## config.mk

```make
export PLATFORM = asap7
export DESIGN_NAME = proc_control
export DESIGN_NICKNAME = d
export VERILOG_FILES = /design/src/rtl/proc_control.sv
export SDC_FILE = /design/constraint.sdc
export NUM_CORES = 1
export LEC_CHECK = 0
export CAP_MARGIN = 20
export CORE_MARGIN = 1
export CORE_UTILIZATION = 25
export CORNER = TC
export DETAILED_ROUTE_END_ITERATION = 10
export DONT_BUFFER_PORTS = 1
export HOLD_SLACK_MARGIN = 5.0
export PLACE_DENSITY = 0.43
export SYNTH_ARGS = -nofsm -noshare
export SYNTH_HDL_FRONTEND = slang
export SYNTH_SLANG_ARGS = --single-unit
```

## constraint.sdc

```tcl
# times in ps, capacitances in fF
create_clock -name Clock -period 320 [get_ports Clock]
set_clock_uncertainty 5 [all_clocks]
set_input_delay 48 -clock Clock [delete_from_list [all_inputs] [get_ports Clock]]
set_output_delay 48 -clock Clock [all_outputs]
set_load 1 [all_outputs]
```

## src/rtl/proc_control.sv

```systemverilog
// ---------------------------------------------------------------------------
// proc_control
//
// Instruction-sequencing control unit for a small general-purpose processor.
// An instruction word is captured from DIN while the unit is idle (T0) and a
// request is present on Run. The unit then walks through time steps T1..T3.
// In each step it raises the register, ALU and bus strobes that the selected
// opcode needs.
//
// Instruction format: {op[8:6], Rx[5:3], Ry[2:0]}
//   000 mv  Rx,Ry   T1: Rout=Ry, Rin=Rx, Done
//   001 mvi Rx,#D   T1: DINout, Rin=Rx, Done (D is DIN during T1)
//   010 add Rx,Ry   T1: Rout=Rx, Ain | T2: Rout=Ry, Gin | T3: Gout, Rin=Rx, Done
//   011 sub Rx,Ry   as add, with AddSub=1 in T2
//   1xx reserved    T1: Done only (no-op)
//
// Register selects are one-hot with R0 on bit 7 and R7 on bit 0. This
// matches the processor's 3-to-8 register decoders.
//
// Ports
//   Clock   in  1  rising-edge clock
//   Reset   in  1  synchronous, active-high; also blanks every output
//   Run     in  1  start request, sampled only in T0
//   DIN     in  9  instruction word / immediate data
//   IR      out 9  registered instruction being executed
//   IRin    out 1  instruction-register load strobe
//   Rin     out 8  one-hot register write enable
//   Rout    out 8  one-hot register bus-drive select
//   Ain     out 1  load ALU operand register A
//   Gin     out 1  load ALU result register G
//   Gout    out 1  G drives the bus
//   DINout  out 1  DIN drives the bus
//   AddSub  out 1  ALU operation, 0 = add, 1 = subtract
//   Done    out 1  final step of the instruction
// ---------------------------------------------------------------------------
module proc_control (
    input  logic       Clock,
    input  logic       Reset,
    input  logic       Run,
    input  logic [8:0] DIN,
    output logic [8:0] IR,
    output logic       IRin,
    output logic [7:0] Rin,
    output logic [7:0] Rout,
    output logic       Ain,
    output logic       Gin,
    output logic       Gout,
    output logic       DINout,
    output logic       AddSub,
    output logic       Done
);

    typedef enum logic [1:0] {
        T0 = 2'd0,
        T1 = 2'd1,
        T2 = 2'd2,
        T3 = 2'd3
    } step_t;

    typedef enum logic [2:0] {
        OP_MV  = 3'b000,
        OP_MVI = 3'b001,
        OP_ADD = 3'b010,
        OP_SUB = 3'b011
    } opcode_t;

    step_t      r_step;
    step_t      w_step_next;
    logic [8:0] r_ir;

    logic [2:0] w_op;
    logic [7:0] w_rx_oh;
    logic [7:0] w_ry_oh;

    // Decoded control before the reset blanking is applied.
    logic       w_irin;
    logic [7:0] w_rin;
    logic [7:0] w_rout;
    logic       w_ain;
    logic       w_gin;
    logic       w_gout;
    logic       w_dinout;
    logic       w_addsub;
    logic       w_done;

    // Register n maps to bit (7-n).
    function automatic logic [7:0] reg_onehot(input logic [2:0] idx);
        return 8'b1000_0000 >> idx;
    endfunction

    assign w_op    = r_ir[8:6];
    assign w_rx_oh = reg_onehot(r_ir[5:3]);
    assign w_ry_oh = reg_onehot(r_ir[2:0]);

    always_ff @(posedge Clock) begin
        if (Reset) begin
            r_step <= T0;
            r_ir   <= '0;
        end else begin
            r_step <= w_step_next;
            if (w_irin) begin
                r_ir <= DIN;
            end
        end
    end

    always_comb begin
        w_irin   = 1'b0;
        w_rin    = '0;
        w_rout   = '0;
        w_ain    = 1'b0;
        w_gin    = 1'b0;
        w_gout   = 1'b0;
        w_dinout = 1'b0;
        w_addsub = 1'b0;
        w_done   = 1'b0;

        unique case (r_step)
            T0: begin
                w_irin = Run;
            end
            T1: begin
                case (w_op)
                    OP_MV: begin
                        w_rout = w_ry_oh;
                        w_rin  = w_rx_oh;
                        w_done = 1'b1;
                    end
                    OP_MVI: begin
                        w_dinout = 1'b1;
                        w_rin    = w_rx_oh;
                        w_done   = 1'b1;
                    end
                    OP_ADD, OP_SUB: begin
                        w_rout = w_rx_oh;
                        w_ain  = 1'b1;
                    end
                    default: begin
                        w_done = 1'b1;
                    end
                endcase
            end
            T2: begin
                if (w_op == OP_ADD || w_op == OP_SUB) begin
                    w_rout   = w_ry_oh;
                    w_gin    = 1'b1;
                    w_addsub = (w_op == OP_SUB);
                end else begin
                    // Only add/sub reach T2. Anything else returns home
                    // without raising any strobes.
                    w_done = 1'b1;
                end
            end
            T3: begin
                w_gout = 1'b1;
                w_rin  = w_rx_oh;
                w_done = 1'b1;
            end
            default: begin
                w_done = 1'b1;
            end
        endcase

        // T0 holds until a Run arrives. A Done step returns to T0.
        // Any other step advances by one.
        if (r_step == T0) begin
            w_step_next = Run ? T1 : T0;
        end else if (w_done) begin
            w_step_next = T0;
        end else begin
            w_step_next = step_t'(r_step + 2'd1);
        end

        // Reset blanks every strobe in the same cycle. This aborts an
        // instruction before it can write a register and suppresses a fetch.
        if (Reset) begin
            w_irin   = 1'b0;
            w_rin    = '0;
            w_rout   = '0;
            w_ain    = 1'b0;
            w_gin    = 1'b0;
            w_gout   = 1'b0;
            w_dinout = 1'b0;
            w_addsub = 1'b0;
            w_done   = 1'b0;
        end
    end

    assign IR     = r_ir;
    assign IRin   = w_irin;
    assign Rin    = w_rin;
    assign Rout   = w_rout;
    assign Ain    = w_ain;
    assign Gin    = w_gin;
    assign Gout   = w_gout;
    assign DINout = w_dinout;
    assign AddSub = w_addsub;
    assign Done   = w_done;

endmodule
```

## asap7_excerpts/config.mk

```make
# Some lines of asap7/config.mk
# A value set with ?= is a default, which the design's own settings replace.
export DONT_USE_CELLS          = *x1p*_ASAP7* *xp*_ASAP7*
export DONT_USE_CELLS          += SDF* ICG*
export MIN_ROUTING_LAYER       ?= M2
export MIN_CLK_ROUTING_LAYER   ?= M4
export MAX_ROUTING_LAYER       ?= M7
```

## asap7_excerpts/tech.lef

```lef
# Some lines of asap7/lef/asap7_tech_1x_201209.lef
LAYER M2
  TYPE ROUTING ;
  DIRECTION HORIZONTAL ;
  WIDTH 0.018 ;
  PITCH 0.045 0.036 ;
END M2
LAYER M3
  TYPE ROUTING ;
  DIRECTION VERTICAL ;
  PITCH 0.036 ;
  WIDTH 0.018 ;
END M3
LAYER M4
  TYPE ROUTING ;
  DIRECTION HORIZONTAL ;
  PITCH 0.048 ;
  WIDTH 0.024 ;
END M4
LAYER M5
  TYPE ROUTING ;
  DIRECTION VERTICAL ;
  PITCH 0.048 ;
  WIDTH 0.024 ;
END M5
LAYER M6
  TYPE ROUTING ;
  DIRECTION HORIZONTAL ;
  PITCH 0.064 ;
  WIDTH 0.032 ;
END M6
LAYER M7
  TYPE ROUTING ;
  DIRECTION VERTICAL ;
  PITCH 0.064 ;
  WIDTH 0.032 ;
  TYPE ROUTING ;
  DIRECTION VERTICAL ;
END M7
# Some lines of asap7/lef/asap7sc7p5t_28_R_1x_220121a.lef
SITE asap7sc7p5t
  CLASS CORE ;
  SIZE 0.054 BY 0.270 ;
END asap7sc7p5t
```

## asap7_excerpts/setRC.tcl

```tcl
# Some lines of asap7/setRC.tcl
# Resistance in kohm and capacitance in fF, per um of wire. Final timing uses extracted values instead.
set_layer_rc -layer M2 -resistance 4.62311E-02 -capacitance 1.84542E-01
set_layer_rc -layer M3 -resistance 3.63251E-02 -capacitance 1.53955E-01
set_layer_rc -layer M4 -resistance 2.03083E-02 -capacitance 1.89434E-01
set_layer_rc -layer M5 -resistance 1.93005E-02 -capacitance 1.71593E-01
set_layer_rc -layer M6 -resistance 1.18619E-02 -capacitance 1.76146E-01
set_layer_rc -layer M7 -resistance 1.25311E-02 -capacitance 1.47030E-01
set_wire_rc -signal -resistance 3.23151E-02 -capacitance 1.73323E-01
set_wire_rc -clock -resistance 5.13971E-02 -capacitance 1.44549E-01
```

## asap7_excerpts/cells.lib

```liberty
/* Excerpt of the cell library that the flow read, with its values unchanged. It holds, for a
   selection of cell families, the type with the most total area after synthesis of run 1. Some
   cells of the worst setup path after synthesis of run 1 are included. Delay tables are given for
   some arcs of that path, cut to the rows and columns near its slews and loads. Further tables are
   examples, with their first few index points only. All files have the units and conditions of the
   first. Other cells, attributes and tables are omitted. */
/* asap7/lib/NLDM/asap7sc7p5t_INVBUF_RVT_TT_nldm_220122.lib.gz */
library (asap7sc7p5t_INVBUF_RVT_TT_nldm_211120) {
  delay_model : table_lookup;
  capacitive_load_unit (1,ff);
  leakage_power_unit : "1pW";
  time_unit : "1ps";
  voltage_unit : "1V";
  input_threshold_pct_fall : 50;
  input_threshold_pct_rise : 50;
  nom_temperature : 25;
  nom_voltage : 0.7;
  output_threshold_pct_fall : 50;
  output_threshold_pct_rise : 50;
  slew_lower_threshold_pct_fall : 10;
  slew_lower_threshold_pct_rise : 10;
  slew_upper_threshold_pct_fall : 90;
  slew_upper_threshold_pct_rise : 90;
  operating_conditions (PVT_0P7V_25C) {
    process : 1;
    temperature : 25;
    voltage : 0.7;
  }
  lu_table_template (delay_template_7x7_x1) {
    variable_1 : input_net_transition;
    variable_2 : total_output_net_capacitance;
  }
  cell (INVx1_ASAP7_75t_R) {
    area : 0.04374;
    pin (Y) {
      direction : output;
      function : "!A";
      max_capacitance : 46.08;
      timing () {
        related_pin : "A";
        timing_sense : negative_unate;
        timing_type : combinational;
        cell_fall (delay_template_7x7_x1) {
          index_1 ("40, 80, 160");
          index_2 ("1.44, 2.88");
          values ( \
            "17.8226, 24.5832", \
            "23.7179, 33.1966", \
            "31.2389, 44.3655" \
          );
        }
      }
    }
    pin (A) {
      direction : input;
      capacitance : 0.619928;
    }
  }
}
/* asap7/lib/NLDM/asap7sc7p5t_OA_RVT_TT_nldm_211120.lib.gz */
library (asap7sc7p5t_OA_RVT_TT_nldm_211120) {
  cell (OA211x2_ASAP7_75t_R) {
    area : 0.11664;
    leakage_power () {
      value : 158.446;
    }
    pin (Y) {
      direction : output;
      function : "(A1 * B * C) + (A2 * B * C)";
      max_capacitance : 92.16;
    }
    pin (A1) {
      direction : input;
      capacitance : 0.488092;
    }
    pin (A2) {
      direction : input;
      capacitance : 0.516908;
    }
    pin (B) {
      direction : input;
      capacitance : 0.393812;
    }
    pin (C) {
      direction : input;
      capacitance : 0.404454;
    }
  }
}
/* asap7/lib/NLDM/asap7sc7p5t_SEQ_RVT_TT_nldm_220123.lib */
library (asap7sc7p5t_SEQ_RVT_TT_nldm_220123) {
  lu_table_template (delay_template_7x7) {
    variable_1 : input_net_transition;
    variable_2 : total_output_net_capacitance;
  }
  power_lut_template (passive_power_template_7x1) {
    variable_1 : input_transition_time;
  }
  cell (DFFHQNx1_ASAP7_75t_R) {
    area : 0.2916;
    leakage_power () {
      value : 229.737;
    }
    pin (QN) {
      direction : output;
      function : "IQN";
      max_capacitance : 46.08;
      timing () {
        related_pin : "CLK";
        timing_sense : non_unate;
        timing_type : rising_edge;
        cell_rise (delay_template_7x7) {
          index_1 ("5, 10");
          index_2 ("2.88, 5.76");
          values ( \
            "59.6949, 73.0025", \
            "61.4278, 74.7336" \
          );
        }
      }
    }
    pin (CLK) {
      direction : input;
      capacitance : 0.474736;
      internal_power () {
        when : "(!D * !QN)";
        fall_power (passive_power_template_7x1) {
          index_1 ("5, 10");
          values ( \
            "0.573837, 0.570405" \
          );
        }
      }
    }
    pin (D) {
      direction : input;
      capacitance : 0.558822;
    }
    ff (IQN,IQNN) {
      clocked_on : "CLK";
      next_state : "!D";
    }
  }
}
/* asap7/lib/NLDM/asap7sc7p5t_SIMPLE_RVT_TT_nldm_211120.lib.gz */
library (asap7sc7p5t_SIMPLE_RVT_TT_nldm_211120) {
  lu_table_template (delay_template_7x7_x1) {
    variable_1 : input_net_transition;
    variable_2 : total_output_net_capacitance;
  }
  cell (AND2x2_ASAP7_75t_R) {
    area : 0.08748;
    leakage_power () {
      value : 149.786;
    }
    pin (Y) {
      direction : output;
      function : "(A * B)";
      max_capacitance : 92.16;
    }
    pin (A) {
      direction : input;
      capacitance : 0.483326;
    }
    pin (B) {
      direction : input;
      capacitance : 0.526322;
    }
  }
  cell (NAND2x1_ASAP7_75t_R) {
    area : 0.08748;
    pin (Y) {
      direction : output;
      function : "(!A) + (!B)";
      max_capacitance : 46.08;
      timing () {
        related_pin : "A";
        timing_sense : negative_unate;
        timing_type : combinational;
        cell_rise (delay_template_7x7_x1) {
          index_1 ("10, 20");
          index_2 ("0.72, 1.44, 2.88");
          values ( \
            "12.0925, 15.154, 20.9162", \
            "15.7507, 18.7545, 24.5881" \
          );
        }
      }
    }
    pin (A) {
      direction : input;
      capacitance : 0.990183;
    }
    pin (B) {
      direction : input;
      capacitance : 0.990331;
    }
  }
  cell (OR4x1_ASAP7_75t_R) {
    area : 0.10206;
    pin (Y) {
      direction : output;
      function : "(A) + (B) + (C) + (D)";
      max_capacitance : 46.08;
      timing () {
        related_pin : "D";
        timing_sense : positive_unate;
        timing_type : combinational;
        cell_fall (delay_template_7x7_x1) {
          index_1 ("10, 20, 40");
          index_2 ("0.72, 1.44");
          values ( \
            "37.6846, 41.7428", \
            "39.549, 43.6281", \
            "42.9612, 47.0284" \
          );
        }
      }
    }
    pin (A) {
      direction : input;
      capacitance : 0.596175;
    }
    pin (B) {
      direction : input;
      capacitance : 0.551855;
    }
    pin (C) {
      direction : input;
      capacitance : 0.547777;
    }
    pin (D) {
      direction : input;
      capacitance : 0.567232;
    }
  }
}
```

== Yosys cells after proc, flatten, opt, wreduce, memory -nomap -nowiden ==
Cells that the tools add are included.

* $add $sub $neg: 1
* Equality and inequality tests: 6
* Shifts and indexed selects: 2
* Muxes and demuxes: 30
* Reductions and logical operators: 5

{| class="wikitable"
|+ Operator list
! cell !! count
|-
| $pmux W8 S2 || 3
|-
| $mux W8 || 4
|-
| $mux W1 || 20
|-
| $shr A8 B3 Y8 const A || 2
|-
| $eq A3 B2 Y1 const B || 2
|-
| $eq A2 B2 Y1 const B || 2
|-
| $mux W2 || 2
|-
| $reduce_or A2 Y1 || 2
|-
| $eq A3 B1 Y1 const B || 1
|-
| $logic_not A3 Y1 || 1
|-
| $pmux W1 S3 || 1
|-
| $add A2 B1 Y2 const B || 1
|-
| $eq A2 B1 Y1 const B || 1
|-
| $logic_not A2 Y1 || 1
|-
| $logic_or A1 B1 Y1 || 1
|}

* Flip-flop bits (word level): 11
* Logic and storage cells: 46

== Logic depth before layout (Yosys ltp) ==
Gate-level depths: netlist of run 1.

* Word-level depth: 6
* Depth in mapped cells: 7
* Gate-level depth less buffers: 4

== Least setup slack after synthesis of run 1 ==
No wires, ideal clock.

* Path kind: register to output
* From: register r_step[0]
* To: output Rout[0]
* Data arrival time: 195.6 ps
* Slack: 71.4 ps
* Cell stages (with the launch flop): 5
* Buffers on the path: 0
* Path through: DFFHQNx1 > INVx1 > OR5x1 > OR4x1 > NAND2x1

* Longest elaborated chain between the ends: 3
* Elaborated cells on any way between the ends: 4

{| class="wikitable"
|+ Ends and longest elaborated chain
! item !! RTL line !! source
|-
| from (decl) || 67 || <nowiki>step_t r_step;</nowiki>
|-
| from (signal assigned) || 100 || <nowiki>r_step <= w_step_next;</nowiki>
|-
| $eq A2 B2 Y1 or $eq A2 B1 Y1 (tied branches) || 118 || <nowiki>unique case (r_step)</nowiki>
|-
| $pmux W8 S2 * || 118 ||
|-
| $mux W8 * || 176 || <nowiki>if (Reset) begin</nowiki>
|-
| to (decl) || 44 || <nowiki>output logic [7:0] Rout,</nowiki>
|}

Every way passes the cells marked *; elsewhere a longest branch is shown, timed or not.

== Worst setup path after layout of run 1 ==
Same ends and word-level chain as after synthesis.

== Cells and area after synthesis of run 1, for the excerpt's cell types ==
{| class="wikitable"
|+ Cells by type
! cell !! count !! total area (um^2)
|-
| DFFHQNx1 || 11 || 3.208
|-
| OA211x2 || 10 || 1.166
|-
| AND2x2 || 13 || 1.137
|-
| NAND2x1 || 13 || 1.137
|-
| INVx1 || 13 || 0.569
|-
| OR4x1 || 2 || 0.204
|-
| types not in the excerpt (23) || 47 || 5.147
|-
| all cells || 109 || 12.568
|}

== Slew, load and delay along the worst setup path after synthesis of run 1 ==
No wires, ideal clock.

* Path kind: register to output
* Clock arrival at the launching flip-flop: 0.0 ps

{| class="wikitable"
|+ Arc by arc
! cell !! pins !! transitions !! input transition (ps) !! fanout !! output load (fF) !! cell delay (ps) !! arrival at the output (ps)
|-
| DFFHQNx1 || CLK -> QN || rise -> rise || 0.0 || 6 || 5.06 || 68.1 || 68.1
|-
| INVx1 || A -> Y || rise -> fall || 55.0 || 4 || 2.07 || 23.4 || 91.5
|-
| OR5x1 || B -> Y || fall -> fall || 26.2 || 2 || 1.19 || 47.8 || 139.2
|-
| OR4x1 || D -> Y || fall -> fall || 20.0 || 1 || 0.95 || 40.9 || 180.1
|-
| NAND2x1 || A -> Y || fall -> rise || 16.1 || 1 || 1.00 || 15.5 || 195.6
|}

* Data arrival time: 195.6 ps
* Data required time: 267.0 ps
* Slack: 71.4 ps

==> impl_metrics.tcl, run 1 <==
set metrics [dict create \
    via_per_inst 6.33 \
    synth_comb_area_leader "simple AND/OR/NAND/NOR gates" \
    ys_ff_latch 11 \
    period_share_pct 96.1 \
    place.gp.congestion 0.496 \
    crit_fanout 6 \
    syn_area_per_cell_um2 0.115 \
    setup.worst_path.start "r_step[0]$_SDFF_PP0_" \
    r2r_end "IR[1]$_SDFFE_PP0P_" \
    clk-insertion-delay-late_ps 41 \
    dieHeight_um 9.09 \
    hold_class "in2reg" \
    cp.arrival_ps 255 \
    grt_pass1_wl_um 478 \
    n_antenna_cell 0 \
    drv_cap 0 \
    grt_max_degree 19 \
    vias 994 \
    drtPass1Iterations 2 \
    hold_path_depth 1 \
    rows 25 \
    wl_per_cell_um 2.07 \
    yosys_warnings 1 \
    syn_inst 109 \
    endpoint_kind "output port" \
    cp.required_ps 267 \
    drive_gt1_share_pct 38.3 \
    setup_viol 0 \
    clk_pin_slew_ps 22 \
    p_per_area_nw_per_um2 8120 \
    cts_tree "done" \
    ir_drop_v 0.00106 \
    ys_seq_area_share_pct 25.5 \
    slew_violations 0 \
    clock_sinks 11 \
    htree_levels 1 \
    r2r_cells 5 \
    utilization_pct 28.6 \
    grtUsageTotal_pct 4.86 \
    rsz0062_at_grt "false" \
    max-slew-margin-rel_pct 70.0 \
    synthXorXnorAreaFrac_pct 1.28 \
    wl_um 325 \
    drc 0 \
    mostFrequentLayoutCells "INVx1 (13), AND2x2 (13), NAND2x1 (13)" \
    io_pins 44 \
    synth_fp_nets 121 \
    worst_pin_slew_ps 95.9 \
    outcome "finished clean" \
    rrSetupSlack_ps 74 \
    nets 120 \
    worstSetupPathType "reg2out" \
    dp.final_hpwl_um 263 \
    syn-cell-area_um2 12.6 \
    fp.dieArea_um2 82.6 \
    drt_iter0_drc 17 \
    yosys.area_share.adder_pct 1.04 \
    fin_tns_setup_ps 0 \
    synthSimpleGateAreaFrac_pct 39.8 \
    grt_pass1_vias 947 \
    worstSetupStartpointType "flip-flop" \
    min-delay-start "DIN[8]" \
    core_um2 47.4 \
    r2r_start "r_step[1]$_SDFF_PP0_" \
    grt_remaining_overflow 0 \
    ctsLongestPathBuffers 2 \
    fp.dieW_um 9.09 \
    synth_cell_types 29 \
    fmax_mhz 3250 \
    cts-buffers-inserted 3 \
    syn2layout_area_growth_pct 7.66 \
    ant_nets 0 \
    start_util_pct 26.5 \
    hold_end "IR[8]$_SDFFE_PP0P_" \
    ctsHoldBuffers 0 \
    root_buffer "BUFx2" \
    period_needed_ps 308 \
    port_buffers 0 \
    synth-compound-area-share_pct 17.3 \
    finalHoldViolations 0 \
    leakage_nw 11.1 \
]
[metal layers]
layer	part of all wire (%)	GRT usage, %	up-vias	wire [µm]
M1	-	-	376	-
M2	35	9.32	515	113
M3	41	8.65	79	133
M4	18	3.67	24	58
M5	6.2	2.38	0	20
M6	0	0	0	0
M7	0	0	-	0
[cells by family after synthesis]
logic type      count (synthesis)
buf+inv                        24
fa+ha+maj                       1
compound gates                 19
simple gates                   53
xor+xnor                        1
flops                          11
[power breakdown]
group | internal [W] | switching, W
registers | 0.0000443 | 0.00000622
logic | 0.00000972 | 0.0000124
clock network | 0.0000226 | 0.0000146
[layout make-up]
class                      instances  area (µm²)
multi-input combinational         74        7.46
sequential                        11        3.22
fill                             244        33.9
tap                               50        1.46
timing repair buffer               2       0.175
inverter                          16       0.787
clock buffer                       4       0.423
[stage by stage]
| step | power [W] | setup slack (ps) | hold WS, ps | std cells | instance area [µm²] |
|---|---|---|---|---|---|
| 3_3_place_gp | 0.0000742 | 57.3 | 62.5 | 153 | 13.1 |
| 5_1_grt | 0.000114 | 1.51 | 11.0 | 157 | 13.5 |
| 6_report | 0.000110 | 12.5 | 13.8 | 157 | 13.5 |
| 3_5_place_dp | 0.0000743 | 56.8 | 62.6 | 153 | 13.1 |
| 4_1_cts | 0.000111 | 7.72 | 13.7 | 157 | 13.5 |
| 2_1_floorplan | 0.0000749 | 71.4 | 62.4 | 109 | 12.6 |
[sequential cells by signal, summed over array words and instances, names as in the netlist]
name and flops:
r_step 2, IR 9
[cells in the mapped netlist]
| cell type | number | area [µm²] |
|---|---|---|
| OR4x1 | 2 | 0.204 |
| AND5x1 | 2 | 0.233 |
| AO21x1 | 2 | 0.175 |
| DFFHQNx1 | 11 | 3.21 |
| AO32x1 | 5 | 0.583 |
| AO22x2 | 1 | 0.146 |
| INVx4 | 1 | 0.0875 |
| OA21x2 | 1 | 0.102 |
| BUFx2 | 2 | 0.146 |
| XOR2x2 | 1 | 0.160 |
| BUFx6f | 4 | 0.583 |
| OR5x1 | 3 | 0.350 |
| INVx2 | 1 | 0.0583 |
| AND4x2 | 1 | 0.117 |
| NOR2x2 | 1 | 0.146 |
| INVx3 | 1 | 0.0729 |
| BUFx4f | 1 | 0.117 |
| OR2x2 | 1 | 0.0875 |
| INVx1 | 13 | 0.569 |
| AND3x1 | 8 | 0.700 |
| AND2x2 | 13 | 1.14 |
| AND2x4 | 1 | 0.146 |
| MAJx2 | 1 | 0.131 |
| NAND2x1 | 13 | 1.14 |
| AND4x1 | 3 | 0.306 |
| OA211x2 | 10 | 1.17 |
| OR3x1 | 2 | 0.175 |
| NOR2x1 | 3 | 0.262 |
| BUFx12f | 1 | 0.262 |
[worst max-delay path: stages (launching register included)]
cell      delay, ps
DFFHQNx1         77
INVx1            27
OR5x1            51
OR4x1            42
NAND2x1          17
[what timing repair did]
| action | CTS | global route |
|---|---|---|
| resized for setup | 0 | 1 |
| endpoints found under the setup margin | 0 | 1 |
| hold endpoints to repair | 0 | 0 |
| setup buffers | 0 | 0 |
[how the worst max path moves through the flow]
stage / endpoint / slack [ps] / cells after the start
detailed placement: Rout[0] / 57 / 4
global route: Rout[0] / 2 / 4
global placement: Rout[0] / 57 / 4
finish: Rout[0] / 12 / 4
CTS: Rout[0] / 8 / 4
floorplan: Rout[0] / 71 / 4
Note: power is estimated with default switching activity, not from simulation.
==> run 2, diff against run 1 <==
==> constraint.sdc (replaced) <==
# times in ps, capacitances in fF
create_clock -name Clock -period 320 [get_ports Clock]
set_clock_uncertainty 5 [all_clocks]
set_input_delay 16 -clock Clock [delete_from_list [all_inputs] [get_ports Clock]]
set_output_delay 16 -clock Clock [all_outputs]
set_load 1 [all_outputs]
==> impl_metrics.tcl, run 2 (same netlist as run 1, synthesis figures left out) <==
set metrics [dict create \
    n_antenna_cell 0 \
    rows 25 \
    cp.arrival_ps 269 \
    finalHoldViolations 0 \
    fmax_mhz 3450 \
    p_sw_share_pct 30.8 \
    fp.dieArea_um2 82.6 \
    root_buffer "BUFx2" \
    drive_gt1_share_pct 46.4 \
    leakage_nw 12.5 \
    cts-buffers-inserted 3 \
    nets 138 \
    worstSetupStartpointType "flip-flop" \
    p_seq_share_pct 44.1 \
    path_cells "INVx1, OR3x1, NOR2x1" \
    ir_drop_v 0.00127 \
    worst_pin_slew_ps 162 \
    max-slew-margin-rel_pct 49.4 \
    core_um2 47.4 \
    htree_levels 1 \
    wl_um 334 \
    syn2layout_area_growth_pct 17.9 \
    cp_slowest_stage_delay_ps 82 \
    fin_ws_ps 29.8 \
    grt_max_degree 20 \
    hold_class "in2reg" \
    rsz0062_at_grt "false" \
    cp.required_ps 299 \
    grt_remaining_overflow 0 \
    post-place-ws_ps 49.0 \
    worstSetupPathType "reg2out" \
    slew_violations 0 \
    place.gp.congestion 0.492 \
    clk-insertion-delay-late_ps 42 \
    largest_reg_flops 9 \
    grtUsageTotal_pct 5.11 \
    setup.worst_path.start "r_step[0]$_SDFF_PP0_" \
    rrSetupSlack_ps 31 \
    grt_pass1_wl_um 508 \
    p_per_area_nw_per_um2 7790 \
    start_util_pct 26.5 \
    fp.dieW_um 9.09 \
    ctsLongestPathBuffers 2 \
    dieHeight_um 9.09 \
    outcome "finished clean" \
    cts_tree "done" \
    endpoint_kind "output port" \
    grt_pass1_vias 1025 \
    nFillCells 254 \
    p_sw_w 0.0000355 \
    wl_per_cell_um 1.91 \
    drtPass1Iterations 2 \
    drv_cap 0 \
    clk_pin_slew_ps 23 \
    power_frac_clock_pct 33.4 \
    port_buffers 0 \
    r2r_start "r_step[0]$_SDFF_PP0_" \
    drt_iter0_drc 25 \
    clock_sinks 11 \
    power_w 0.000115 \
    dp.final_hpwl_um 261 \
    mostFrequentLayoutCells "BUFx2 (22), INVx1 (13), AND2x2 (13), NAND2x1 (13), DFFHQNx1 (11)" \
    intPower_w 0.0000798 \
    drc 0 \
    crit_fanout 19 \
    period_share_pct 90.7 \
    vias 1063 \
    cp_slowest_cell "OR3x1" \
    combPwrFrac_pct 22.5 \
    via_per_inst 6.07 \
    fin_tns_setup_ps 0 \
    io_pins 44 \
    mostFrequentLayoutCell "BUFx2" \
    min-delay-start "Reset" \
    period_needed_ps 290 \
    setup_viol 0 \
    ant_nets 0 \
]
run 2: changes by cell type in the layout (fill, tap and decap cells not counted), sizes merged:
cell,previous run,this run
BUF,6,24
run 2: final timing paths:
| check | endpoint | cells past startpoint |
|---|---|---|
| min reg2reg | IR[6]$_SDFFE_PP0P_ | 3 |
| min | r_step[0]$_SDFF_PP0_ | 3 |
| max reg2reg | IR[4]$_SDFFE_PP0P_ | 5 |
| max | IRin | 3 |
run 2: area by class of cell:
cell class / count / area, µm² / area share, %
clock buffers: 4 / 0.423 / 2.85
inverters: 16 / 0.787 / 5.31
multi-input cells: 74 / 7.46 / 50.4
flip-flops and latches: 11 / 3.21 / 21.7
well taps: 50 / 1.46 / 9.84
repair buffers: 20 / 1.47 / 9.94
run 2: metal layers:
layer / up-vias / track usage (%) / wire (µm) / part of all wire [%]
M7: - / 0 / 0 / 0
M6: 0 / 0 / 0 / 0
M5: 0 / 1.79 / 15 / 4.5
M4: 22 / 4.24 / 57 / 17
M3: 76 / 9.40 / 144 / 43
M2: 553 / 9.67 / 117 / 35
M1: 412 / - / - / -
run 2: what timing repair did:
item / 4_1_cts / 5_1_grt
hold buffers: 19 / 0
endpoints found under the hold margin: 10 / 0
setup buffers: 0 / 0
resized for setup: 0 / 0
run 2: power groups by stage:
stage | registers, W | logic [W] | clock network (W)
after floorplan | 0.0000494 | 0.0000255 | 0
after CTS | 0.0000509 | 0.0000260 | 0.0000387
after global routing | 0.0000514 | 0.0000275 | 0.0000395
after global placement | 0.0000525 | 0.0000210 | 0
final | 0.0000509 | 0.0000259 | 0.0000385
after detailed placement | 0.0000525 | 0.0000211 | 0
run 2: worst max-delay path: cells and delay by family (launching register included):
| kind | cells | cell delay [ps] |
|---|---|---|
| buf+inv | 1 | 29 |
| simple gates | 2 | 120 |
| flops | 1 | 76 |
run 2: through the flow:
stage / util (%) / cell area (µm²) / hold slack, ps / std cells
floorplan: - / 12.6 / 30.4 / 109
finish: 31.3 / 14.8 / 6.50 / 175
global placement: 27.4 / 13.0 / 30.6 / 152
global route: 31.3 / 14.8 / 7.01 / 175
detailed placement: 27.4 / 13.0 / 30.6 / 152
CTS: 31.3 / 14.8 / 6.15 / 175
==> run 3, diff against run 2 <==
==> constraint.sdc (replaced) <==
# times in ps, capacitances in fF
create_clock -name Clock -period 320 [get_ports Clock]
set_clock_uncertainty 5 [all_clocks]
set_input_delay 32 -clock Clock [delete_from_list [all_inputs] [get_ports Clock]]
set_output_delay 32 -clock Clock [all_outputs]
set_load 1 [all_outputs]
==> impl_metrics.tcl, run 3 (same netlist as run 1, synthesis figures left out) <==
set metrics [dict create \
    outcome "finished clean" \
    finalHoldViolations 0 \
    r2r_start "r_step[0]$_SDFF_PP0_" \
    wl_um 325 \
    n_antenna_cell 0 \
    ir_drop_v 0.00109 \
    dpl-instance-area_um2 13.0 \
    cts_tree "done" \
    use_m4_pct 3.46 \
    dp.final_hpwl_um 258 \
    fin_ws_ps 25.3 \
    grtUsageTotal_pct 4.94 \
    busiest_layer "M2" \
    crit_fanout 9 \
    clock_sinks 11 \
    max-slew-margin-rel_pct 70.2 \
    hold_class "in2reg" \
    cp.arrival_ps 258 \
    nets 128 \
    cp.required_ps 283 \
    largest_reg_flops 9 \
    fmax_mhz 3390 \
    rows 25 \
    clk-insertion-delay-late_ps 41 \
    cts-buffers-inserted 3 \
    grt_pass1_vias 1008 \
    worstSetupPathType "reg2out" \
    worst_pin_slew_ps 95.4 \
    drv_cap 0 \
    mostFrequentLayoutCells "INVx1 (13), AND2x2 (13), NAND2x1 (13)" \
    place.gp.congestion 0.488 \
    period_needed_ps 295 \
    post-place-ws_ps 71.2 \
    drive_gt1_share_pct 41.7 \
    setup_viol 0 \
    period_share_pct 92.1 \
    grt.m3_usage_pct 8.69 \
    port_buffers 0 \
    grt_remaining_overflow 0 \
    clk_pin_slew_ps 21 \
    rsz0062_at_grt "false" \
    root_buffer "BUFx2" \
    htree_levels 1 \
    fin_tns_setup_ps 0 \
    core_um2 47.4 \
    grt_pass1_wl_um 491 \
    drtPass1Iterations 2 \
    worstSetupStartpointType "flip-flop" \
    vias 1041 \
    p_per_area_nw_per_um2 7900 \
    ant_nets 0 \
    fp.dieArea_um2 82.6 \
    io_pins 44 \
    leakage_nw 11.5 \
    grt_max_degree 19 \
    design_area_um2 14.1 \
    slew_violations 0 \
    drt_iter0_drc 18 \
    wl_per_cell_um 1.97 \
    setup.worst_path.start "IR[8]$_SDFFE_PP0P_" \
    endpoint_kind "output port" \
    fin_worst_hold_slack_ps 7.66 \
    drc 0 \
    ctsLongestPathBuffers 2 \
    cts_resized 0 \
    via_per_inst 6.31 \
    grtUsagem2_pct 10.5 \
    power_w 0.000111 \
    min-delay-start "Reset" \
    dieHeight_um 9.09 \
    syn2layout_area_growth_pct 12.1 \
    start_util_pct 26.5 \
    fp.dieW_um 9.09 \
]
[run 3: cell types whose count changed in the layout (fill, tap and decap cells not counted), sizes merged]
cell / change
BUF: -10
[run 3: worst paths after layout]
check	endpoint	slack, ps	cells past startpoint
worst max-delay path	Rout[0]	25	4
worst max register to register	IR[3]$_SDFFE_PP0P_	73	5
worst min register to register	IR[6]$_SDFFE_PP0P_	82	2
worst min-delay path	r_step[0]$_SDFF_PP0_	8	2
[run 3: what timing repair did]
| item | in CTS | in global routing |
|---|---|---|
| hold buffers | 9 | 0 |
| setup buffers | 0 | 0 |
| endpoints found under the hold margin | 9 | 0 |
[run 3: report_power, final]
| group | total [W] | internal (W) | switching, W | leakage [nW] |
|---|---|---|---|---|
| Sequential | 0.0000512 | 0.0000442 | 0.00000703 | 2.49 |
| Combinational | 0.0000228 | 0.0000108 | 0.0000120 | 8.51 |
| Clock | 0.0000373 | 0.0000226 | 0.0000146 | 0.512 |
[run 3: layer usage]
layer / routed length (µm) / part of all wire [%]
M7: 0 / 0
M5: 14 / 4.3
M6: 0 / 0
M4: 53 / 16
M3: 136 / 42
M2: 120 / 37
[run 3: area by class of cell]
cell class	instances	area, µm²
Timing Repair Buffer	10	0.744
Tap cell	50	1.46
Multi-Input combinational cell	74	7.46
Fill cell	224	33.3
Sequential cell	11	3.21
Inverter	16	0.787
Clock buffer	4	0.423
[run 3: critical path, stage by stage (launching register included)]
cell and delay [ps]:
DFFHQNx1 89, INVx4 16, OR5x1 53, OR4x1 42
NAND2x1 17
[run 3: through the flow]
stage	util, %	instances
2_1_floorplan	-	109
3_3_place_gp	27.4	152
3_5_place_dp	27.4	152
4_1_cts	29.7	165
5_1_grt	29.7	165
6_report	29.7	165
